File: config.mk
export PLATFORM = ihp-sg13g2
export DESIGN_NAME = apb_sat_cnt
export DESIGN_NICKNAME = d
export VERILOG_FILES = /design/src/rtl/apb_sat_cnt.sv
export SDC_FILE = /design/constraint.sdc
export NUM_CORES = 1
export LEC_CHECK = 0
export BUFFER_PORTS_ARGS = -buffer_cell sg13g2_buf_2
export CORE_UTILIZATION = 30
export CTS_CLUSTER_DIAMETER = 40
export DETAILED_ROUTE_END_ITERATION = 6
export GPL_ROUTABILITY_DRIVEN = 0
export HOLD_SLACK_MARGIN = 0.1
export SLEW_MARGIN = 5
export SYNTH_ARGS = -nofsm -noshare
export SYNTH_HDL_FRONTEND = slang
export SYNTH_SLANG_ARGS = --single-unit
File: constraint.sdc
create_clock -name clk -period 2.9 [get_ports clk]
set_input_delay 0.145 -clock clk [delete_from_list [all_inputs] [get_ports clk]]
set_output_delay 0.145 -clock clk [all_outputs]
set_load 0.01 [all_outputs]
File: src/rtl/apb_sat_cnt.sv
// Saturating up-counter with synchronous clear.
//   clk, rst : clock and asynchronous active-high reset
//   clr      : synchronous clear; an increment on the same edge loads 1
//   inc      : count enable
//   cnt      : current count, sticks at all-ones
module apb_sat_cnt #(
  parameter int W = 16
) (
  input  logic         clk,
  input  logic         rst,
  input  logic         clr,
  input  logic         inc,
  output logic [W-1:0] cnt
);

  localparam logic [W-1:0] ONE = {{(W-1){1'b0}}, 1'b1};
  localparam logic [W-1:0] MAX = {W{1'b1}};

  logic [W-1:0] cnt_d;
  logic [W-1:0] cnt_q;

  // Next count: clear wins over hold, but a coincident increment still counts.
  always_comb begin
    cnt_d = cnt_q;
    if (clr) begin
      cnt_d = inc ? ONE : {W{1'b0}};
    end else if (inc && (cnt_q != MAX)) begin
      cnt_d = cnt_q + ONE;
    end else begin
      cnt_d = cnt_q;
    end
  end

  // Count register.
  always_ff @(posedge clk or posedge rst) begin
    if (rst) begin
      cnt_q <= {W{1'b0}};
    end else begin
      cnt_q <= cnt_d;
    end
  end

  assign cnt = cnt_q;

endmodule

======== Word-level counts from Yosys, hierarchy flattened ========
Index checks and enable logic that the tools add are counted.
word-level totals
  register bits ........................... 16
  input bits .............................. 4
  word-level logic and storage cells ...... 8
operators by class
  add/subtract/negate cells ............... 1
  eq/ne operators ......................... 1
  mux-type cells .......................... 3
  reduce and logical (&&, ||, !) cells .... 2
operators by type and width
  cell                                                              count
  16-bit 2-to-1 mux                                                 2
  16-bit by 1-bit adder with 16-bit output (second input constant)  1
  16-bit inequality test (second input constant)                    1
  2-bit nonzero test                                                1
  1-bit logical AND                                                 1
  1-bit 2-to-1 mux                                                  1

======== Logic depth before layout (Yosys ltp) ========
Gate-level depths: netlist (run 1).
  word-level depth ........................ 4
  gate-level depth with buffers ........... 5
  gate-level depth less buffers ........... 4

======== Worst setup path before layout (run 1) ========
No wires, ideal clock.
  path kind ............................... register to register
  start point ............................. reg cnt_q[3] (netlist: cnt[3])
  end point ............................... reg cnt_q[8] (netlist: cnt[8])
  arrival time ............................ 1013 ps
  setup slack ............................. 1766 ps
  stages on the path, launching flop included .. 6
  path buffers ............................ 1
  period minus slack after synthesis ...... 1134 ps
  cells stage by stage .................... dfrbpq_1 -> nand4_1 -> or2_2 -> buf_4 -> nor3_1 -> mux2_1
on the way
  longest elaborated chain between the ends .. 3
  elaborated cells on any way between the ends .. 6
  those cells by class .................... 1 x add/sub; 1 x eq/ne; 2 x mux; 2 x reduce/logical
RTL lines
  what                                                                                line    source
  start, declared                                                                     20      logic [W-1:0] cnt_q;
  start signal, assigned                                                              37      cnt_q <= {W{1'b0}};
  start signal, assigned                                                              39      cnt_q <= cnt_d;
  16-bit by 1-bit adder with 16-bit output or 16-bit inequality test (tied branches)  28, 27
  16-bit 2-to-1 mux or 1-bit logical AND (tied branches)                              27      end else if (inc && (cnt_q != MAX)) begin
  16-bit 2-to-1 mux or 2-bit nonzero test (tied branches)                             --
Several ways; a longest one is shown, not always the timed one. The select of a mux whose other input is x is not followed.
A chain may end at the register's enable or synchronous reset.

======== Worst setup path after layout (run 1) ========
  start point ............................. reg cnt_q[7] (netlist: cnt[7])
  end point ............................... reg cnt_q[1] (netlist: cnt[1])
on the way
  longest elaborated chain between the ends .. 3
RTL lines
  what                                 line
  16-bit inequality test               27
  1-bit logical AND                    27
  2-bit nonzero test (no source line)  --
No other way between the ends.

==> flow_summary.json, run 1 <==
{
  "core_sq_um": 4870,
  "antenna_left": 0,
  "start_util_pct": 32.1,
  "ioPinCount": 20,
  "drt_iter0_drc": 62,
  "largest_reg_flops": 16,
  "htreeDepth": 2,
  "wl_metal2_mm": 1.51,
  "p_leak_nw": 195,
  "design_area_sq_um": 1810,
  "clk_path_buf_depth": 2,
  "regArea_sq_um": 784,
  "tightestPinTransition_ns": 0.261,
  "status": "complete, no violations",
  "reg2reg_from": "cnt[7]",
  "clk_pin_slew_ns": 0.03,
  "fin_skew_ns": 0.000640,
  "busiest_layer": "Metal2",
  "antenna_cells": 0,
  "critPathRequiredTime_ns": 2.95,
  "worstHoldStart": "inc",
  "grt_usage_pct": 3.99,
  "fin_nets": 129,
  "overflow": 0,
  "cts_tree": "done",
  "ys_warn_count": 1,
  "cpPeakStageDelay_ns": 0.26,
  "route.metal4.wl_um": 13,
  "critPathCaptureType": "flop",
  "drc": 0,
  "cp.arrival_ns": 1.38,
  "synth_top_area_cell": "dfrbpq_1",
  "slew_headroom_pct": 89.6,
  "grt_use_metal4_pct": 0,
  "synthCells": 97,
  "syn-cell-area_sq_um": 1560,
  "synth_fp_nets": 101,
  "crit_start": "cnt[7]",
  "well_tap_count": 0,
  "hold_buffers": 0,
  "ir_worst_vdd_v": 0.00180,
  "rsz0062_at_grt": "false",
  "drive_above_1_share_pct": 21.1,
  "finalMaxSlewViolations": 0,
  "multi_input_area_sq_um": 699,
  "num_vias": 786,
  "setup_viol": 0,
  "vias_per_cell": 6.39,
  "crit_fanout": 8,
  "power.density_nw_per_um2": 238,
  "placed_area_sq_um": 1740,
  "clk_latency_ns": 0.18,
  "drtPass1Iterations": 4,
  "period_share_pct": 45.6,
  "grt_antenna_before_repair": 0,
  "crit_cells": 5,
  "fmax_mhz": 757,
  "crit_buf_inv": 1,
  "fin_util_pct": 37.2,
  "cts.sinks": 16,
  "syn_area_per_cell_sq_um": 16.1,
  "yosysTopAreaCellShare_pct": 50.2,
  "path_common_cell": "nor3_1",
  "ctsResizeCount": 0,
  "syn_to_final_growth_pct": 16.0,
  "postCtsSetupRepairBufs": 0,
  "grt_pass1_vias": 820,
  "fin_crit_ns": 1.32,
  "synth_seq_cells": 16,
  "cp_cell_sequence": "nand4_1, nor3_1, buf_1, a21oi_1, nor3_1",
  "dr_wl_metal3_mm": 1.39,
  "hold_viol": 0,
  "wl_per_cell_um": 23.7,
  "start_kind": "flop",
  "wl_mm": 2.92,
  "drv_cap": 0,
  "grt_max_degree": 9,
  "die_h_um": 107,
  "worstReg2RegEnd": "cnt[1]",
  "port_buffers": 19,
  "yosys-top-cells-area": "dfrbpq_1, a21oi_1, nor3_1",
  "drv_fanout": 0,
  "grt_pass1_wl_mm": 4.84,
  "cts-buffers-inserted": 5,
  "cp_slowest_cell": "nor3_1",
  "grt_use_metal2_pct": 9.80,
  "crit_path_end": "cnt[1]",
  "synth_most_common_cell": "dfrbpq_1",
  "synth.distinct_cells": 23,
  "ys_seq_area_share_pct": 50.2,
  "ys_top_cells_by_count": "dfrbpq_1, a21oi_1, nor3_1, inv_1",
  "gr-usage-metal3_pct": 6.55,
  "die_w_um": 107,
  "n_fill_cell": 327,
  "ys.flop_type": "dfrbpq_1",
  "timing.hold.ws_ns": 0.193,
  "hold_class": "in -> reg",
  "fin_tns_setup_ns": 0,
  "rr_worst_depth": 5,
  "cts_root_buffer": "buf_4",
  "reg2reg_slack_ns": 1.58,
  "dieArea_sq_um": 11500,
  "num_rows": 18,
  "critPathTopFamily": "simple AND/OR/NAND/NOR gates",
  "dpl.hpwl_mm": 2.27,
  "timing_worst_setup_path_type": "reg -> reg"
}
[worst min path at each step]
stage / endpoint / slack, ns / cells after the start
5_1_grt: cnt[0] / 0.19 / 3
3_5_place_dp: cnt[10] / 0.32 / 2
6_report: cnt[0] / 0.19 / 3
2_1_floorplan: cnt[0] / 0.26 / 2
3_3_place_gp: cnt[15] / 0.31 / 2
4_1_cts: cnt[0] / 0.19 / 3
[where the power goes]
part | internal [mW] | switching, mW | total (mW)
clock network | 0.0630 | 0.0474 | 0.111
registers | 0.302 | 0.00305 | 0.305
logic | 0.00560 | 0.00988 | 0.0155
[stage by stage]
stage	cells	total power [mW]	setup WS (ns)
after floorplan	97	0.314	1.77
after global placement	118	0.323	1.63
after detailed placement	118	0.323	1.60
after CTS	123	0.433	1.57
after global routing	123	0.444	1.37
final	123	0.431	1.58
[worst register-to-register path, stage by stage, from the launching register on]
cell      delay, ns
dfrbpq_1       0.24
nand4_1        0.25
nor3_1         0.26
buf_1          0.22
a21oi_1        0.12
nor3_1         0.10
[final cells by class]
type	count	area share, %
timing repair buffer	24	11.5
sequential	16	43.2
clock buffer	5	4.00
multi-input combinational	69	38.5
inverter	9	2.70
[layout by cell type (no fill, tap or decap), drive strengths merged]
cell / count
a21oi: 14
a221oi: 1
and2: 1
and3: 3
and4: 2
buf: 29
dfrbpq: 16
inv: 9
mux2: 2
nand2: 3
nand3: 4
nand3b: 1
nand4: 6
nor2: 6
nor2b: 5
nor3: 10
nor4: 1
o21ai: 6
or2: 1
or3: 1
or4: 2
[routing by layer]
metal | vias to the layer above | part of all wire, %
Metal1 | 416 | -
Metal2 | 368 | 52
Metal3 | 2 | 48
Metal4 | 0 | 0.45
Metal5 | - | 0
[kinds of logic after synthesis]
| kind of cell | Yosys count | share of synthesized area (%) |
|---|---|---|
| AOI/OAI and AO/OA | 21 | 12.5 |
| DFF | 16 | 50.2 |
| and+or+nand+nor | 46 | 29.8 |
| buffers and inverters | 12 | 5.11 |
| muxes | 2 | 2.32 |
(Power assumes the default switching activity.)
==> inputs of run 2 (changes only) <==
==> constraint.sdc (replaced) <==
create_clock -name clk -period 1.2 [get_ports clk]
set_input_delay 0.06 -clock clk [delete_from_list [all_inputs] [get_ports clk]]
set_output_delay 0.06 -clock clk [all_outputs]
set_load 0.01 [all_outputs]
==> flow_summary.json, run 2 (synthesis results as in run 1) <==
{
  "status": "complete, no violations",
  "die_h_um": 107,
  "cp_cell_sequence": "nand4_1, nor3_2, buf_2, a21oi_1, nor3_1",
  "drtPass1Iterations": 4,
  "layout_commonest_cell": "buf_1",
  "dp.cells": 131,
  "fin_util_pct": 41.3,
  "setup_viol": 0,
  "final_cells": 147,
  "regArea_sq_um": 786,
  "ioPinCount": 20,
  "fin_skew_ns": 0.00245,
  "crit_fanout": 8,
  "dpl.hpwl_mm": 2.41,
  "drc": 0,
  "drv_fanout": 0,
  "fin_nets": 153,
  "drv_cap": 0,
  "cts_tree": "done",
  "fmax_mhz": 903,
  "wl_mm": 3.22,
  "start_util_pct": 32.1,
  "n_fill_cell": 331,
  "grt_usage_pct": 4.12,
  "vias_per_cell": 5.84,
  "power.density_nw_per_um2": 521,
  "hold_class": "in -> reg",
  "hold_viol": 0,
  "cts.sinks": 16,
  "num_vias": 858,
  "clk_latency_ns": 0.18,
  "clk_path_buf_depth": 2,
  "core_sq_um": 4870,
  "drive_above_1_share_pct": 21.8,
  "start_kind": "flop",
  "largest_reg_flops": 16,
  "cts_root_buffer": "buf_4",
  "multi_input_area_sq_um": 706,
  "grt_antenna_before_repair": 0,
  "num_rows": 18,
  "overflow": 0,
  "grt_pass1_vias": 803,
  "cp.arrival_ns": 1.16,
  "wl_per_cell_um": 21.9,
  "drt_iter0_drc": 128,
  "well_tap_count": 0,
  "htreeDepth": 2,
  "critPathRequiredTime_ns": 1.25,
  "slew_headroom_pct": 90.7,
  "port_buffers": 19,
  "grt_pass1_wl_mm": 5.05,
  "timing_worst_setup_path_type": "reg -> reg",
  "antenna_cells": 0,
  "tightestPinTransition_ns": 0.234,
  "cp_slowest_cell": "dfrbpq_1",
  "fin_crit_ns": 1.11,
  "finalMaxSlewViolations": 0,
  "cts-buffers-inserted": 5,
  "period_share_pct": 92.2,
  "ir_worst_vdd_v": 0.00287,
  "p_leak_nw": 183,
  "dieArea_sq_um": 11500,
  "syn_to_final_growth_pct": 28.8,
  "grt_max_degree": 9,
  "antenna_left": 0,
  "cpPeakStageDelay_ns": 0.25,
  "die_w_um": 107,
  "clk_pin_slew_ns": 0.04,
  "layout_common_cells": "buf_1, buf_2, dfrbpq_1",
  "critPathCaptureType": "flop"
}
run 2: layer usage:
layer / track usage [%] / vias up / wire, um
Metal1: - / 468 / -
Metal2: 10.4 / 374 / 1730
Metal3: 6.52 / 16 / 1410
Metal4: 0 / 0 / 74
Metal5: 0 / - / 0
run 2: report_power, final:
group / switching [mW] / internal [mW]
sequential: 0.00233 / 0.729
combinational: 0.0288 / 0.0176
clock: 0.119 / 0.152
total: 0.150 / 0.899
run 2: worst max-delay path: cells and delay by family (launching register included):
family,cells,cell delay [ns]
DFF,1,0.25
buffers and inverters,1,0.14
and+or+nand+nor,3,0.48
AOI/OAI and AO/OA,1,0.11
run 2: final cells by class:
cell class	instances	area share, %
sequential	16	39.0
multi-input combinational	69	35.1
timing repair buffer	48	19.8
clock buffer	5	3.61
inverter	9	2.43
run 2: path summary, 6_finish.rpt:
kind / startpoint / endpoint / slack [ns] / cells after the start
hold / removal: inc / cnt[1] / 0.12 / 3
hold reg to reg: cnt[10] / cnt[10] / 0.33 / 2
setup / recovery: cnt[13] / cnt[1] / 0.09 / 5
setup reg to reg: cnt[13] / cnt[1] / 0.09 / 5
max in group asynchronous: rst / cnt[8] / 0.75 / 3
min in group asynchronous: rst / cnt[6] / 0.19 / 2
run 2: metrics by stage:
| stage | cell area [sq um] | hold slack [ns] | setup slack (ns) | setup TNS [ns] | total power [mW] |
|---|---|---|---|---|---|
| final | 2010 | 0.119 | 0.0932 | 0 | 1.05 |
| after global routing | 2010 | 0.124 | -0.00135 | -0.00135 | 1.09 |
| after CTS | 1920 | 0.111 | 0.0223 | 0 | 1.06 |
| after detailed placement | 1830 | 0.290 | 0.0445 | 0 | 0.783 |
| after global placement | 1830 | 0.286 | 0.0534 | 0 | 0.783 |
| after floorplan | 1560 | 0.174 | 0.0655 | 0 | 0.760 |
run 2: timing repair:
item | in CTS | in global routing
gates resized for setup | 0 | 3
endpoints found under the hold margin | 1 | 0
endpoints found under the setup margin | 0 | 9
setup buffers | 0 | 10
hold buffers | 1 | 0
==> inputs of run 3 (changes only) <==
--- a/config.mk
+++ b/config.mk
@@ -11,6 +11,7 @@
 export DETAILED_ROUTE_END_ITERATION = 6
 export GPL_ROUTABILITY_DRIVEN = 0
 export HOLD_SLACK_MARGIN = 0.1
+export PLACE_DENSITY = 0.61
 export SLEW_MARGIN = 5
 export SYNTH_ARGS = -nofsm -noshare
 export SYNTH_HDL_FRONTEND = slang
==> constraint.sdc (replaced) <==
create_clock -name clk -period 1.4 [get_ports clk]
set_input_delay 0.07 -clock clk [delete_from_list [all_inputs] [get_ports clk]]
set_output_delay 0.07 -clock clk [all_outputs]
set_load 0.01 [all_outputs]
==> flow_summary.json, run 3 (synthesis results as in run 1) <==
{
  "status": "complete, no violations",
  "critPathRequiredTime_ns": 1.44,
  "fin_tns_setup_ns": 0,
  "grt_max_degree": 9,
  "fin_crit_ns": 1.22,
  "reg2reg_slack_ns": 0.18,
  "p_leak_nw": 192,
  "ioPinCount": 20,
  "fmax_mhz": 819,
  "hold_viol": 0,
  "slew_headroom_pct": 89.2,
  "cp_slowest_cell": "nand4_1",
  "cts.sinks": 16,
  "die_w_um": 107,
  "antenna_cells": 0,
  "timing_worst_setup_path_type": "reg -> reg",
  "finalMaxSlewViolations": 0,
  "fin_nets": 132,
  "antenna_left": 0,
  "reg2reg_from": "cnt[7]",
  "largest_reg_flops": 16,
  "grt_antenna_before_repair": 0,
  "rsz0062_at_grt": "false",
  "grt_pass1_wl_mm": 4.96,
  "cpPeakStageDelay_ns": 0.26,
  "cts_tree": "done",
  "clk_path_buf_depth": 2,
  "syn_to_final_growth_pct": 17.9,
  "ir_worst_vdd_v": 0.00479,
  "cp.arrival_ns": 1.26,
  "worstReg2RegEnd": "cnt[4]",
  "power.density_nw_per_um2": 487,
  "wl_mm": 2.95,
  "grt_pass1_vias": 802,
  "vias_per_cell": 6.24,
  "clk_pin_slew_ns": 0.04,
  "drive_above_1_share_pct": 21.4,
  "critPathCaptureType": "flop",
  "crit_start": "cnt[7]",
  "layout_commonest_cell": "buf_2",
  "setup_viol": 0,
  "hold_buffers": 0,
  "tightestPinTransition_ns": 0.271,
  "clk_latency_ns": 0.18,
  "num_vias": 786,
  "hold_class": "in -> reg",
  "drt_iter0_drc": 26,
  "dpl.hpwl_mm": 2.29,
  "overflow": 0,
  "start_kind": "flop",
  "crit_path_end": "cnt[4]",
  "dieArea_sq_um": 11500,
  "timing.hold.ws_ns": 0.113,
  "port_buffers": 19,
  "rr_worst_depth": 5,
  "fin_skew_ns": 0.00287,
  "wl_per_cell_um": 23.4,
  "grt_usage_pct": 4.05,
  "crit_fanout": 8,
  "die_h_um": 107,
  "start_util_pct": 32.1,
  "htreeDepth": 2,
  "drv_fanout": 0,
  "cp_cell_sequence": "nand4_1, nor3_2, buf_1, a21oi_1, nor3_1",
  "num_rows": 18,
  "period_share_pct": 87.2,
  "drtPass1Iterations": 4,
  "drc": 0,
  "drv_cap": 0,
  "cts_root_buffer": "buf_4",
  "core_sq_um": 4870,
  "layout_common_cells": "buf_2, dfrbpq_1, a21oi_1",
  "cts-buffers-inserted": 5,
  "well_tap_count": 0
}
-- run 3: cell types whose count changed in the layout (fill, tap and decap cells not counted) --
cell	before	now
dlygate4sd3_1	1	0
dfrbpq_1	15	16
buf_2	23	19
dfrbpq_2	1	0
buf_1	24	8
-- run 3: report_power, final --
group / total (mW) / switching (mW) / internal (mW)
combinational: 0.0322 / 0.0205 / 0.0116
sequential: 0.630 / 0.00573 / 0.624
clock: 0.235 / 0.104 / 0.131
-- run 3: area by class of cell --
type                    count  area, sq um
fillers                   325         3020
flip-flops and latches     16          784
multi-input cells          69          706
repair buffers             27          230
clock buffers               5         72.6
inverters                   9         49.0
-- run 3: how the worst min path moves through the flow --
stage,from,to,slack [ns],depth (start not counted)
finish,inc,cnt[0],0.11,3
global route,clr,cnt[9],0.11,3
CTS,clr,cnt[9],0.11,3
detailed placement,inc,cnt[0],0.31,3
global placement,inc,cnt[0],0.30,3
floorplan,inc,cnt[0],0.18,2
-- run 3: through the flow --
stage | worst slack, ns | util (%) | std cells | instance area (sq um) | power [mW]
6_report | 0.179 | 37.8 | 126 | 1840 | 0.897
3_5_place_dp | 0.137 | 36.2 | 121 | 1760 | 0.669
2_1_floorplan | 0.266 | - | 97 | 1560 | 0.651
5_1_grt | 0.0157 | 37.8 | 126 | 1840 | 0.936
4_1_cts | 0.124 | 37.7 | 126 | 1830 | 0.909
3_3_place_gp | 0.162 | 36.2 | 121 | 1760 | 0.669
-- run 3: routing by layer --
metal / vias up / routed length, um / track usage, %
Metal5: - / 0 / 0
Metal4: 0 / 57 / 0
Metal3: 9 / 1400 / 7.01
Metal2: 351 / 1490 / 9.45
Metal1: 426 / - / -
-- run 3: worst max-delay path, delay by kind of cell (launching register included) --
kind	cells	cell delay, ns
simple gates	3	0.55
compound gates	1	0.10
buf+inv	1	0.20
flops	1	0.24
-- run 3: timing repair --
item                                   4_1_cts  5_1_grt
endpoints found under the hold margin        0        0
gates resized for setup                      0        1
setup buffers                                0        0
setup endpoints to repair                    0        9
